## src/rtl/seq_divider.sv

```systemverilog
// Iterative unsigned restoring divider: one quotient bit per clock, MSB first.
// START/BUSY/DONE handshake; results held until the next DONE.
module seq_divider #(
   parameter int unsigned N_WIDTH = 16,
   parameter int unsigned D_WIDTH = 8
) (
   input  logic               CLK,
   input  logic               RST,
   input  logic               START,
   input  logic [N_WIDTH-1:0] N,
   input  logic [D_WIDTH-1:0] D,
   output logic               BUSY,
   output logic               DONE,
   output logic [N_WIDTH-1:0] Q,
   output logic [D_WIDTH-1:0] R,
   output logic               DIV_BY_ZERO
);

   localparam int unsigned CntWidth = (N_WIDTH > 1) ? $clog2(N_WIDTH) : 1;
   localparam logic [CntWidth-1:0] CntLast = CntWidth'(N_WIDTH - 1);

   typedef enum logic [1:0] {StIdle, StRun, StFin} state_e;

   state_e              state;
   logic [CntWidth-1:0] cnt;
   logic [D_WIDTH:0]    rem;
   logic [N_WIDTH-1:0]  n_shift;
   logic [N_WIDTH-1:0]  quo;
   logic [D_WIDTH-1:0]  divisor;
   logic                zero_pend;

   logic [D_WIDTH:0]    rem_shift;
   logic [D_WIDTH:0]    rem_next;
   logic [N_WIDTH-1:0]  quo_next;
   logic                fits;

   always_comb begin
      rem_shift = {rem[D_WIDTH-1:0], n_shift[N_WIDTH-1]};
      fits      = (rem_shift >= {1'b0, divisor});
      rem_next  = fits ? (rem_shift - {1'b0, divisor}) : rem_shift;
      quo_next  = N_WIDTH'({quo, fits});
   end

   always_ff @(posedge CLK) begin
      if (RST) begin
         state       <= StIdle;
         BUSY        <= 1'b0;
         DONE        <= 1'b0;
         Q           <= '0;
         R           <= '0;
         DIV_BY_ZERO <= 1'b0;
         cnt         <= '0;
         rem         <= '0;
         n_shift     <= '0;
         quo         <= '0;
         divisor     <= '0;
         zero_pend   <= 1'b0;
      end else begin
         DONE <= 1'b0;
         unique case (state)
            StIdle, StFin: begin
               if (START) begin
                  n_shift   <= N;
                  divisor   <= D;
                  rem       <= '0;
                  quo       <= '0;
                  // A zero divisor spends a single RUN cycle so DONE lands one edge later.
                  zero_pend <= (D == '0);
                  cnt       <= (D == '0) ? '0 : CntLast;
                  BUSY      <= 1'b1;
                  state     <= StRun;
               end else begin
                  state <= StIdle;
               end
            end
            StRun: begin
               if (zero_pend) begin
                  Q           <= '1;
                  R           <= '0;
                  DIV_BY_ZERO <= 1'b1;
                  DONE        <= 1'b1;
                  BUSY        <= 1'b0;
                  zero_pend   <= 1'b0;
                  state       <= StFin;
               end else begin
                  rem     <= rem_next;
                  n_shift <= n_shift << 1;
                  quo     <= quo_next;
                  if (cnt == '0) begin
                     Q           <= quo_next;
                     R           <= rem_next[D_WIDTH-1:0];
                     DIV_BY_ZERO <= 1'b0;
                     DONE        <= 1'b1;
                     BUSY        <= 1'b0;
                     state       <= StFin;
                  end else begin
                     cnt <= cnt - 1'b1;
                  end
               end
            end
            default: begin
               BUSY  <= 1'b0;
               state <= StIdle;
            end
         endcase
      end
   end

endmodule

```

## config.mk

```make
export PLATFORM = asap7
export DESIGN_NAME = seq_divider
export DESIGN_NICKNAME = d
export VERILOG_FILES = /design/src/rtl/seq_divider.sv
export SDC_FILE = /design/constraint.sdc
export NUM_CORES = 1
export LEC_CHECK = 0
export BUFFER_PORTS_ARGS = -buffer_cell BUFx3_ASAP7_75t_R
export CORE_AREA = 1 1 12.6 12.8
export CORNER = TC
export CTS_CLUSTER_DIAMETER = 20
export DETAILED_ROUTE_END_ITERATION = 8
export DIE_AREA = 0 0 13.6 13.8
export MAX_ROUTING_LAYER = M5
export SYNTH_ARGS = -nofsm -noshare
export SYNTH_HDL_FRONTEND = slang
export SYNTH_SLANG_ARGS = --single-unit
```

## constraint.sdc

```tcl
# times in ps, capacitances in fF
create_clock -name CLK -period 680 [get_ports CLK]
set_clock_uncertainty 20 [all_clocks]
set_input_delay 136 -clock CLK [delete_from_list [all_inputs] [get_ports CLK]]
set_output_delay 136 -clock CLK [all_outputs]
set_load 1 [all_outputs]
```

## asap7_excerpts/config.mk

```make
# From asap7/config.mk (excerpt)
# A value set with ?= is a default, which the design's own settings replace.
export DONT_USE_CELLS          = *x1p*_ASAP7* *xp*_ASAP7*
export DONT_USE_CELLS          += SDF* ICG*
export MIN_ROUTING_LAYER       ?= M2
export MIN_CLK_ROUTING_LAYER   ?= M4
export MAX_ROUTING_LAYER       ?= M7
```

## asap7_excerpts/tech.lef

```lef
# From asap7/lef/asap7_tech_1x_201209.lef (excerpt)
LAYER M2
  TYPE ROUTING ;
  DIRECTION HORIZONTAL ;
  WIDTH 0.018 ;
  PITCH 0.045 0.036 ;
END M2
LAYER M3
  TYPE ROUTING ;
  DIRECTION VERTICAL ;
  PITCH 0.036 ;
  WIDTH 0.018 ;
END M3
LAYER M4
  TYPE ROUTING ;
  DIRECTION HORIZONTAL ;
  PITCH 0.048 ;
  WIDTH 0.024 ;
END M4
LAYER M5
  TYPE ROUTING ;
  DIRECTION VERTICAL ;
  PITCH 0.048 ;
  WIDTH 0.024 ;
END M5
LAYER M6
  TYPE ROUTING ;
  DIRECTION HORIZONTAL ;
  PITCH 0.064 ;
  WIDTH 0.032 ;
END M6
LAYER M7
  TYPE ROUTING ;
  DIRECTION VERTICAL ;
  PITCH 0.064 ;
  WIDTH 0.032 ;
  TYPE ROUTING ;
  DIRECTION VERTICAL ;
END M7
# From asap7/lef/asap7sc7p5t_28_R_1x_220121a.lef (excerpt)
SITE asap7sc7p5t
  CLASS CORE ;
  SIZE 0.054 BY 0.270 ;
END asap7sc7p5t
```

## asap7_excerpts/setRC.tcl

```tcl
# From asap7/setRC.tcl (excerpt)
# Resistance in kohm and capacitance in fF, per um of wire. Final timing uses extracted values instead.
set_layer_rc -layer M2 -resistance 4.62311E-02 -capacitance 1.84542E-01
set_layer_rc -layer M3 -resistance 3.63251E-02 -capacitance 1.53955E-01
set_layer_rc -layer M4 -resistance 2.03083E-02 -capacitance 1.89434E-01
set_layer_rc -layer M5 -resistance 1.93005E-02 -capacitance 1.71593E-01
set_layer_rc -layer M6 -resistance 1.18619E-02 -capacitance 1.76146E-01
set_layer_rc -layer M7 -resistance 1.25311E-02 -capacitance 1.47030E-01
set_wire_rc -signal -resistance 3.23151E-02 -capacitance 1.73323E-01
set_wire_rc -clock -resistance 5.13971E-02 -capacitance 1.44549E-01
```

## asap7_excerpts/cells.lib

```liberty
/* An excerpt, not the whole library; the values are those that the flow read. Cells: for some kinds
   of gate, the type with the most total area after synthesis of run 1. Some cells of the worst
   setup path after synthesis of run 1 are included. Some of that path's arcs have their delay
   table, in full. All files have the units and conditions of the first. Other cells, attributes and
   tables are omitted. */
/* asap7/lib/NLDM/asap7sc7p5t_AO_RVT_TT_nldm_211120.lib.gz */
library (asap7sc7p5t_AO_RVT_TT_nldm_211120) {
  delay_model : table_lookup;
  capacitive_load_unit (1,ff);
  leakage_power_unit : "1pW";
  time_unit : "1ps";
  voltage_unit : "1V";
  nom_temperature : 25;
  nom_voltage : 0.7;
  operating_conditions (PVT_0P7V_25C) {
    process : 1;
    temperature : 25;
    voltage : 0.7;
  }
  lu_table_template (delay_template_7x7_x1) {
    variable_1 : input_net_transition;
    variable_2 : total_output_net_capacitance;
  }
  cell (AO21x1_ASAP7_75t_R) {
    area : 0.08748;
    pin (Y) {
      direction : output;
      function : "(A1 * A2) + (B)";
      timing () {
        related_pin : "A1";
        timing_sense : positive_unate;
        timing_type : combinational;
        cell_rise (delay_template_7x7_x1) {
          index_1 ("5, 10, 20, 40, 80, 160, 320");
          index_2 ("0.72, 1.44, 2.88, 5.76, 11.52, 23.04, 46.08");
          values ( \
            "16.8285, 20.1315, 26.1334, 37.6339, 60.389, 105.778, 196.485", \
            "17.9467, 21.2481, 27.2445, 38.7606, 61.5235, 106.916, 197.625", \
            "20.0007, 23.3056, 29.3142, 40.8346, 63.5969, 109.003, 199.711", \
            "23.2077, 26.5691, 32.6803, 44.2963, 67.0603, 112.454, 203.159", \
            "27.6701, 31.1322, 37.3384, 48.9916, 71.9463, 117.421, 208.067", \
            "33.8529, 37.4959, 43.7867, 55.4541, 78.312, 123.786, 214.718", \
            "41.1991, 45.2158, 51.8244, 63.7068, 86.6787, 131.555, 222.424" \
          );
        }
      }
    }
    pin (A1) {
      direction : input;
      capacitance : 0.556025;
    }
    pin (A2) {
      direction : input;
      capacitance : 0.57002;
    }
    pin (B) {
      direction : input;
      capacitance : 0.570737;
    }
  }
}
/* asap7/lib/NLDM/asap7sc7p5t_OA_RVT_TT_nldm_211120.lib.gz */
library (asap7sc7p5t_OA_RVT_TT_nldm_211120) {
  lu_table_template (delay_template_7x7_x1) {
    variable_1 : input_net_transition;
    variable_2 : total_output_net_capacitance;
  }
  cell (OA211x2_ASAP7_75t_R) {
    area : 0.11664;
    leakage_power () {
      value : 158.446;
    }
    pin (Y) {
      direction : output;
      function : "(A1 * B * C) + (A2 * B * C)";
    }
    pin (A1) {
      direction : input;
      capacitance : 0.488092;
    }
    pin (A2) {
      direction : input;
      capacitance : 0.516908;
    }
    pin (B) {
      direction : input;
      capacitance : 0.393812;
    }
    pin (C) {
      direction : input;
      capacitance : 0.404454;
    }
  }
  cell (OA21x2_ASAP7_75t_R) {
    area : 0.10206;
    pin (Y) {
      direction : output;
      function : "(A1 * B) + (A2 * B)";
      timing () {
        related_pin : "A2";
        timing_sense : positive_unate;
        timing_type : combinational;
        cell_fall (delay_template_7x7_x1) {
          index_1 ("5, 10, 20, 40, 80, 160, 320");
          index_2 ("1.44, 2.88, 5.76, 11.52, 23.04, 46.08, 92.16");
          values ( \
            "23.7496, 27.2029, 32.9431, 43.0255, 62.0723, 99.6304, 174.522", \
            "25.1128, 28.5773, 34.3032, 44.415, 63.4473, 101.005, 175.893", \
            "28.2634, 31.7266, 37.4671, 47.5623, 66.6215, 104.268, 179.098", \
            "34.282, 37.7652, 43.53, 53.5663, 72.6427, 110.264, 185.039", \
            "42.9291, 46.6267, 52.5942, 62.9456, 82.053, 119.585, 194.456", \
            "55.0393, 59.0121, 65.3016, 75.7632, 95.0174, 132.842, 207.39", \
            "71.4792, 75.9554, 82.7653, 93.5677, 112.82, 150.28, 225.441" \
          );
        }
      }
    }
    pin (A1) {
      direction : input;
      capacitance : 0.554684;
    }
    pin (A2) {
      direction : input;
      capacitance : 0.584891;
    }
    pin (B) {
      direction : input;
      capacitance : 0.572654;
    }
  }
}
/* asap7/lib/NLDM/asap7sc7p5t_SEQ_RVT_TT_nldm_220123.lib */
library (asap7sc7p5t_SEQ_RVT_TT_nldm_220123) {
  lu_table_template (delay_template_7x7) {
    variable_1 : input_net_transition;
    variable_2 : total_output_net_capacitance;
  }
  cell (DFFHQNx1_ASAP7_75t_R) {
    area : 0.2916;
    leakage_power () {
      value : 229.737;
    }
    pin (QN) {
      direction : output;
      function : "IQN";
      timing () {
        related_pin : "CLK";
        timing_sense : non_unate;
        timing_type : rising_edge;
        cell_rise (delay_template_7x7) {
          index_1 ("5, 10, 20, 40, 80, 160, 320");
          index_2 ("0.72, 1.44, 2.88, 5.76, 11.52, 23.04, 46.08");
          values ( \
            "46.8856, 51.7585, 59.6949, 73.0025, 96.6372, 142.289, 233.065", \
            "48.6113, 53.4897, 61.4278, 74.7336, 98.3684, 144.016, 234.801", \
            "51.8696, 56.7494, 64.6866, 77.9935, 101.628, 147.28, 238.056", \
            "57.2704, 62.1524, 70.0953, 83.3979, 107.046, 152.682, 243.462", \
            "64.7174, 69.5804, 77.5282, 90.8352, 114.478, 160.117, 250.894", \
            "74.8327, 79.7006, 87.6505, 100.964, 124.6, 170.263, 261.046", \
            "88.0252, 92.9301, 100.866, 114.184, 137.832, 183.475, 274.383" \
          );
        }
      }
    }
    pin (CLK) {
      direction : input;
      capacitance : 0.474736;
    }
    pin (D) {
      direction : input;
      capacitance : 0.558822;
    }
    ff (IQN,IQNN) {
      clocked_on : "CLK";
      next_state : "!D";
    }
  }
}
/* asap7/lib/NLDM/asap7sc7p5t_SIMPLE_RVT_TT_nldm_211120.lib.gz */
library (asap7sc7p5t_SIMPLE_RVT_TT_nldm_211120) {
  cell (NAND2x1_ASAP7_75t_R) {
    area : 0.08748;
    leakage_power () {
      value : 91.2355;
    }
    pin (Y) {
      direction : output;
      function : "(!A) + (!B)";
    }
    pin (A) {
      direction : input;
      capacitance : 0.990183;
    }
    pin (B) {
      direction : input;
      capacitance : 0.990331;
    }
  }
}
```

# --- Word-level counts from Yosys, hierarchy flattened ---
# Cells that the tools add are included.
word_totals:
  output_inout_bits: 27
  word_cells: 67
  input_bits: 27
  reg_bits: 81
classes:
  n_reduce_logical: 13
  bitwise_logic: 1
  add_sub_neg: 2
  mux: 32
  magnitude_cmp: 1
  n_eq_ne: 6
ops:
  columns: ["cell", "n"]
  rows:
  - ["16-bit 2-to-1 mux", 4]
  - ["8-bit 2-to-1 mux", 5]
  - ["16-bit case mux with 2 select lines", 1]
  - ["15-bit 2-to-1 mux", 2]
  - ["15-bit case mux with 2 select lines", 1]
  - ["4-bit 2-to-1 mux", 4]
  - ["8-bit case mux with 2 select lines", 1]
  - ["9-bit by 8-bit >= comparator with 1-bit output", 1]
  - ["8-bit logical NOT", 1]
  - ["1-bit 2-to-1 mux", 8]
  - ["4-bit case mux with 2 select lines", 1]
  - ["2-bit AND reduction", 4]
  - ["8-bit subtractor", 1]
  - ["2-bit inequality test, second input constant", 3]
  - ["4-bit logical NOT", 1]
  - ["2-bit 2-to-1 mux", 2]
  - ["1-bit case mux with 2 select lines", 2]
  - ["2-bit case mux with 2 select lines", 1]
  - ["4-bit AND reduction", 1]
  - ["2-bit nonzero test", 2]
  - ["2-bit OR reduction", 2]
  - ["4-bit by 1-bit subtractor with 4-bit output, second input constant", 1]
  - ["3-bit inequality test, second input constant", 1]
  - ["3-bit AND reduction", 1]
  - ["4 further kinds", 4]

# --- Longest topological paths before layout ---
# Gate-level depths: netlist of run 1.
logic_depth:
  ltp_word: 4
  mapped_depth: 10
  depth_no_buf: 10

# --- Least setup slack after synthesis of run 1 ---
# OpenSTA, ideal clock, no wires.
synth_timing:
  kind: "register -> register"
  start: "reg divisor[1]"
  end: "reg R[1]"
  setup_slack_ps: 350.3
  stages_incl_launch_ff: 9
  setup_ps: 20.4
  arrival_time_ps: 289.3
  synth_period_minus_slack_ps: 329.7
  n_path_buf: 1
  required_ps: 639.6
  path_cell_list: "DFFHQNx1 -> INVx4 -> OA211x2 -> AO221x1 -> OA21x2 -> BUFx6f -> OAI21x1 -> AO21x1 -> AO33x2"
synth_between:
  elab_chain_cells: 4
  word_cells_on_any_way: 5
  cone_classes: "1 x add/sub; 1 x order compare; 3 x mux"
synth_lines:
  columns: ["element", "line", "text"]
  rows:
  - ["start: declaration", "29", "logic [D_WIDTH-1:0] divisor;"]
  - ["start signal: assignment", "56", "divisor <= '0;"]
  - ["start signal: assignment", "64", "divisor <= D;"]
  - ["8-bit subtractor or 9-bit by 8-bit >= comparator with 1-bit output (tied branches)", "40, 39", null]
  - ["8-bit 2-to-1 mux (*)", "40", "rem_next = fits ? (rem_shift - {1'b0, divisor}) : rem_shift;"]
  - ["8-bit 2-to-1 mux (*)", "89", "if (cnt == '0) begin"]
  - ["8-bit 2-to-1 mux (*)", "77", "if (zero_pend) begin"]
  - ["end signal: assignment", "91", "R <= rem_next[D_WIDTH-1:0];"]
  - ["end: declaration", "15", "output logic [D_WIDTH-1:0] R,"]
# Every way passes the cells marked *; elsewhere a longest branch is shown, timed or not. The select of a mux whose other input is x is not followed.
# A chain may end at the register's enable or synchronous reset.

# --- Worst setup path in the final report of run 1 ---
layout_timing:
  start: "reg state[0]"
  end: "reg n_shift[0]"
layout_between:
  elab_chain_cells: 4
  word_cells_on_any_way: 9
  cone_classes: "4 x eq/ne; 1 x mux; 4 x reduce/logical"
layout_lines:
  columns: ["element", "line", "text"]
  rows:
  - ["start: declaration", "24", "state_e state;"]
  - ["start signal: assignment", "46", "state <= StIdle;"]
  - ["start signal: assignment", "71", "state <= StRun;"]
  - ["start signal: assignment", "73", "state <= StIdle;"]
  - ["2-bit == test or 2-bit logical NOT (tied branches)", "60", "unique case (state)"]
  - ["2-bit OR reduction", "60", null]
  - ["2-bit inequality test (no line) or 2-bit nonzero test (tied branches)", null, null]
  - ["3-bit AND reduction (no line)", null, null]
  - ["end signal: assignment", "87", "n_shift <= n_shift << 1;"]
  - ["end: declaration", "27", "logic [N_WIDTH-1:0] n_shift;"]
# Several ways; a longest one is shown, not always the timed one.

# --- The excerpt's cells in the synthesized netlist of run 1 ---
synth_cells_by_type:
  columns: ["lib_cell", "n", "area_um2"]
  rows:
  - ["DFFHQNx1", 81, 23.620]
  - ["OA211x2", 34, 3.966]
  - ["NAND2x1", 38, 3.324]
  - ["AO21x1", 29, 2.537]
  - ["OA21x2", 11, 1.123]
  - ["types not in the excerpt (29)", 243, 24.407]
  - ["all cells", 436, 58.976]

# --- Worst setup path after synthesis of run 1, arc by arc ---
# OpenSTA, ideal clock, no wires.
synth_path_start:
  kind: "register -> register"
  launch_clock_arrival_ps: 0.0
synth_arcs:
  columns: ["lib_cell", "pins", "edges", "input_transition_ps", "fanout", "load_fF", "cell_delay_ps"]
  rows:
  - ["DFFHQNx1", "CLK->QN", "rise->rise", 0.0, 4, 5.29, 69.1]
  - ["INVx4", "A->Y", "rise->fall", 56.9, 2, 2.38, 13.4]
  - ["OA211x2", "B->Y", "fall->fall", 15.3, 2, 1.35, 38.3]
  - ["AO221x1", "C->Y", "fall->fall", 15.5, 2, 1.42, 35.4]
  - ["OA21x2", "A2->Y", "fall->fall", 17.2, 1, 1.20, 26.8]
  - ["BUFx6f", "A->Y", "fall->fall", 10.6, 10, 5.96, 20.3]
  - ["OAI21x1", "A2->Y", "fall->rise", 11.5, 9, 5.52, 30.8]
  - ["AO21x1", "A1->Y", "rise->rise", 58.0, 2, 0.97, 26.4]
  - ["AO33x2", "B1->Y", "rise->rise", 14.1, 1, 0.56, 28.7]
synth_path_end:
  arrival_time_ps: 289.3
  required_ps: 639.6
  setup_slack_ps: 350.3

==> metrics.cfg, run 1 <==
[run_status]
status = finished clean

[routing]
routed_wirelength_um = 1060
wire_per_inst_um = 1.87
drc = 0
dr_wl_m4_um = 54
ant_nets = 0
m3_length_um = 492
vias_per_cell = 6.91
routed-via-count = 3904
m2Wirelength_um = 477
first_pass_iters = 3
drtIter0Drc = 95

[timing]
min_period_ps = 444
worst_slack_ps = 236
worst_pin_slew_ps = 246
maxSlewViolCount = 0
hold_violations = 0
rsz0062_at_grt = no
tns_ps = 0
maxSlewHeadroom_pct = 23.1
final-setup-viol-count = 0
holdWs_ps = 32.2
fin_crit_sh_pct = 65.3
fmax_mhz = 2250

[setup_path]
critPathKind = reg -> reg
end_kind = flip-flop
worst_ep_required_time_ps = 712
r2r_slack_ps = 236
reg2regPathDepth = 6
crit_arrival_ps = 476
startpoint_type = flip-flop
cp_max_fo = 23

[global_route]
grt_pass1_wl_um = 1720
grt_max_degree = 49
grt_util_m3_pct = 13.5
m2_usage_pct = 17.1
grtUsagem4_pct = 1.81
grt_pass1_vias = 3746
grt.busiest_layer = M2
grt_use_total_pct = 9.32
grt_remaining_overflow = 0

[cts]
h-tree-depth = 3
cts_tree = built
clk_pin_slew_worst_paths_ps = 25
clock-sinks = 81
cts_root_buf = BUFx4
cts_resized = 0
clock_latency_ps = 65
numCtsBuffers = 9
clk_path_buf_depth = 2
cts_hold_buffers = 0
postCtsSetupBuffers = 0

[power_and_ir_drop]
p_switching_w = 0.000111
peakVddDrop_v = 0.00148
p_clk_share_pct = 24.8
leakagePower_nw = 56.6
powerDensity_mw_per_mm2 = 5430
p_comb_share_pct = 28.7
pwr-share-seq_pct = 46.5
internal_power_w = 0.000245
switching_share_pct = 31.1

[die]
die-area_um2 = 188
start_util_pct = 44.0
die_h_um = 13.8
rows = 43
pin_count = 54
coreArea_um2 = 134
fp.dieW_um = 13.6

[yosys]
synth_nets = 464
ys_ff_latch = 81
ys_seq_area_share_pct = 40.0
syn_area_um2 = 59.0
yosys.area.top_type = DFFHQNx1
yosysWarnings = 1
async_flop_share_pct = 0
netlist.area_leader.share_pct = 40.0
synth.most_common_cell = DFFHQNx1
netlist_instances = 436
netlist_top_cells_count = 81 x DFFHQNx1, 51 x INVx1, 38 x NAND2x1
synth_area_leaders = DFFHQNx1 40%, OA211x2 6.7%, NAND2x1 5.6%
ys.flop_type = DFFHQNx1
synth_cell_types = 34
avgSynthCellArea_um2 = 0.135

[finish]
final_util_pct = 48.9
nNetsFinal = 502
design_area_um2 = 65.6
antenna_cells = 0
syn_to_final_growth_pct = 11.2
layout-drive-gt1-share_pct = 35.7

[placed_design]
gp_congestion = 0.544
dp_slack_ps = 234
port_buffers = 53
place_hpwl_um = 745
placement.cell_area_um2 = 63.9

[min_path]
min_path_type = reg -> reg
min_delay_path_depth = 1

[run]
maxCapViolCount = 0

==> power groups by stage <==
stage / sequential, W / clock, W / combinational (W)
2_1_floorplan: 0.000170 / 0 / 0.0000903
3_3_place_gp: 0.000172 / 0 / 0.000102
3_5_place_dp: 0.000172 / 0 / 0.000103
4_1_cts: 0.000166 / 0.0000898 / 0.000103
5_1_grt: 0.000166 / 0.0000941 / 0.000108
6_report: 0.000166 / 0.0000883 / 0.000102
==> layout make-up <==
type | instances | area [um^2]
Fill cell | 752 | 68.6
Multi-Input combinational cell | 274 | 30.6
Sequential cell | 81 | 23.6
Timing Repair Buffer | 55 | 4.81
Tap cell | 86 | 2.51
Inverter | 53 | 2.41
Clock buffer | 13 | 1.43
Clock inverter | 3 | 0.262
==> layer usage <==
| metal | up-vias | share of wire [%] |
|---|---|---|
| M1 | 1600 | - |
| M2 | 2122 | 45 |
| M3 | 144 | 47 |
| M4 | 38 | 5.1 |
| M5 | 0 | 2.9 |
| M6 | 0 | 0 |
| M7 | - | 0 |
==> logic make-up after synthesis <==
kind of cell | synth area share [%]
compound gates | 30.9
flops | 40.0
fa+ha+maj | 1.01
buf+inv | 8.13
simple gates | 15.8
xor+xnor | 4.08
==> stage by stage <==
stage,power [W],cells
finish,0.000356,565
global route,0.000368,565
CTS,0.000358,565
detailed placement,0.000274,549
global placement,0.000274,549
floorplan,0.000261,436
==> state kept, by name, summed over array words and instances, names as in the netlist <==
register,flops
cnt,4
n_shift,16
DONE,1
divisor,8
state,2
rem,8
DIV_BY_ZERO,1
zero_pend,1
quo,15
R,8
BUSY,1
Q,16
==> critical path, stage by stage, from the launching register on <==
cell and delay [ps]:
DFFHQNx1 74, INVx1 27, AND2x2 47, NAND2x1 104, AND2x2 87, AO32x1 44
AND2x2 21
==> final timing paths <==
path / endpoint / startpoint
hold reg to reg: R[2] / R[2]
setup / recovery: n_shift[0] / state[0]
hold / removal: R[2] / R[2]
setup reg to reg: n_shift[0] / state[0]
==> cell usage in the layout (no fill, tap or decap), types with 2 or more instances in the layout <==
| cell | netlist | final |
|---|---|---|
| AO221x1 | 2 | 2 |
| OA21x2 | 11 | 11 |
| OAI22x1 | 15 | 15 |
| INVx3 | 0 | 2 |
| AO32x1 | 14 | 14 |
| AO21x1 | 29 | 29 |
| NOR2x1 | 6 | 6 |
| AO22x1 | 3 | 3 |
| DFFHQNx1 | 81 | 81 |
| BUFx3 | 0 | 55 |
| INVx4 | 2 | 2 |
| XOR2x2 | 6 | 6 |
| MAJx2 | 3 | 3 |
| BUFx4 | 0 | 9 |
| XNOR2x2 | 9 | 9 |
| AND3x1 | 22 | 22 |
| AOI21x1 | 17 | 17 |
| AOI211x1 | 16 | 16 |
| OR2x2 | 2 | 2 |
| OR5x1 | 2 | 2 |
| NAND2x1 | 38 | 38 |
| INVx1 | 51 | 51 |
| OA211x2 | 34 | 34 |
| OR3x1 | 3 | 3 |
| BUFx4f | 0 | 2 |
| OAI21x1 | 4 | 4 |
| AND2x2 | 30 | 30 |
Note: power is estimated with default switching activity, not from simulation.
==> run 2: changes to the inputs <==
--- a/config.mk
+++ b/config.mk
@@ -12,6 +12,7 @@
 export DETAILED_ROUTE_END_ITERATION = 8
 export DIE_AREA = 0 0 13.6 13.8
 export MAX_ROUTING_LAYER = M5
+export PLACE_DENSITY = 0.67
 export SYNTH_ARGS = -nofsm -noshare
 export SYNTH_HDL_FRONTEND = slang
 export SYNTH_SLANG_ARGS = --single-unit
==> constraint.sdc (replaced) <==
# times in ps, capacitances in fF
create_clock -name CLK -period 390 [get_ports CLK]
set_clock_uncertainty 20 [all_clocks]
set_input_delay 78 -clock CLK [delete_from_list [all_inputs] [get_ports CLK]]
set_output_delay 78 -clock CLK [all_outputs]
set_load 1 [all_outputs]
==> metrics.cfg, run 2 (synthesis results as in run 1) <==
[setup_path]
crit_arrival_ps = 384
end_kind = flip-flop
reg2reg_from = state[0]
path_cells = INVx1 > AND3x1 > AO21x1 > BUFx3 > OAI22x1 > AND2x2
cpPeakStageDelay_ps = 75
cp_max_fo = 17
r2r-end = quo[11]
critPathKind = reg -> reg
worst_ep_required_time_ps = 432
startpoint_type = flip-flop
crit_end = quo[11]
reg2regPathDepth = 6
r2r_slack_ps = 48
crit_slowest_cell = DFFHQNx1
crit_start = state[0]

[timing]
min_period_ps = 342
fmax_mhz = 2920
rsz0062_at_grt = no
final-setup-viol-count = 0
holdWs_ps = 20.9
worst_pin_slew_ps = 104
tns_ps = 0
maxSlewViolCount = 0
maxSlewHeadroom_pct = 67.5
fin_crit_sh_pct = 87.7
hold_violations = 0

[global_route]
grt_remaining_overflow = 0
grt_max_degree = 31
grt_pass1_vias = 3754
grt_use_total_pct = 9.38
grt_pass1_wl_um = 1740

[cts]
cts_resized = 0
numCtsBuffers = 9
cts_root_buf = BUFx4
cts_hold_buffers = 0
h-tree-depth = 3
clock_latency_ps = 66
cts_tree = built
clock-sinks = 81
clk_pin_slew_worst_paths_ps = 26
postCtsSetupBuffers = 0
clk_path_buf_depth = 2

[finish]
syn_to_final_growth_pct = 14.2
largestRegisters = Q: 16 flops, n_shift: 16 flops, quo: 15 flops
fillers = 674
antenna_cells = 0
layout_commonest_cell = DFFHQNx1
layout_common_cells = 81 x DFFHQNx1, 63 x BUFx3, 51 x INVx1
nNetsFinal = 510
layout-drive-gt1-share_pct = 36.8
final_util_pct = 50.2

[min_path]
min_delay_path_depth = 2
min_path_type = in -> reg

[placed_design]
port_buffers = 53
gp_congestion = 0.539
place_hpwl_um = 766

[routing]
routed_wirelength_um = 1040
ant_nets = 0
drc = 0
vias_per_cell = 6.91
wire_per_inst_um = 1.82
drtIter0Drc = 61
routed-via-count = 3960
first_pass_iters = 3

[power_and_ir_drop]
powerDensity_mw_per_mm2 = 10300
leakagePower_nw = 59.4
total_power_w = 0.000696
peakVddDrop_v = 0.00376

[run_status]
status = finished clean

[run]
maxCapViolCount = 0

[die]
start_util_pct = 44.0
pin_count = 54
rows = 43
die_h_um = 13.8
fp.dieW_um = 13.6
die-area_um2 = 188
coreArea_um2 = 134

## run 2: cell types whose count changed in the layout (fill, tap and decap cells not counted), sizes merged
cell | before | now
BUF | 68 | 77
INV | 56 | 55
## run 2: how the worst min path moves through the flow
stage               slack [ps]         end  startpoint
floorplan                   31        R[2]        R[2]
global placement            33        R[2]        R[2]
detailed placement          34        R[2]        R[2]
CTS                         19  divisor[2]        D[2]
global route                15  divisor[5]        D[5]
finish                      21  divisor[2]        D[2]
## run 2: metal layers
metal / global-route usage (%) / vias up / part of all wire (%) / routed length [um]
M7: - / - / 0 / 0
M5: 2.76 / 0 / 3.2 / 33
M4: 2.57 / 40 / 8.0 / 83
M3: 13.1 / 181 / 46 / 477
M2: 17.1 / 2123 / 43 / 446
M1: - / 1616 / - / -
M6: - / 0 / 0 / 0
## run 2: cell type report
| class | instances | area, um^2 | share of cell area, % |
|---|---|---|---|
| multi-input combinational | 274 | 30.6 | 45.4 |
| clock inverter | 2 | 0.190 | 0.281 |
| tap | 86 | 2.51 | 3.72 |
| timing repair buffer | 63 | 5.51 | 8.18 |
| clock buffer | 14 | 2.55 | 3.79 |
| inverter | 53 | 2.41 | 3.57 |
| sequential | 81 | 23.6 | 35.1 |
## run 2: report_power, final
group / internal [W] / total, W / switching [W]
Sequential: 0.000273 / 0.000289 / 0.0000160
Clock: 0.000136 / 0.000227 / 0.0000913
Combinational: 0.0000898 / 0.000180 / 0.0000903
## run 2: through the flow
step	setup slack, ps	cells	instance area, um^2
3_3_place_gp	52.5	557	64.6
4_1_cts	49.2	573	67.3
5_1_grt	35.6	573	67.3
3_5_place_dp	48.4	557	64.6
2_1_floorplan	60.3	436	59.0
6_report	47.9	573	67.3
## run 2: critical path, delay by kind of cell (launching register included)
family	cells	cell delay, ps
buf+inv	2	85
simple gates	2	73
compound gates	2	80
flops	1	75
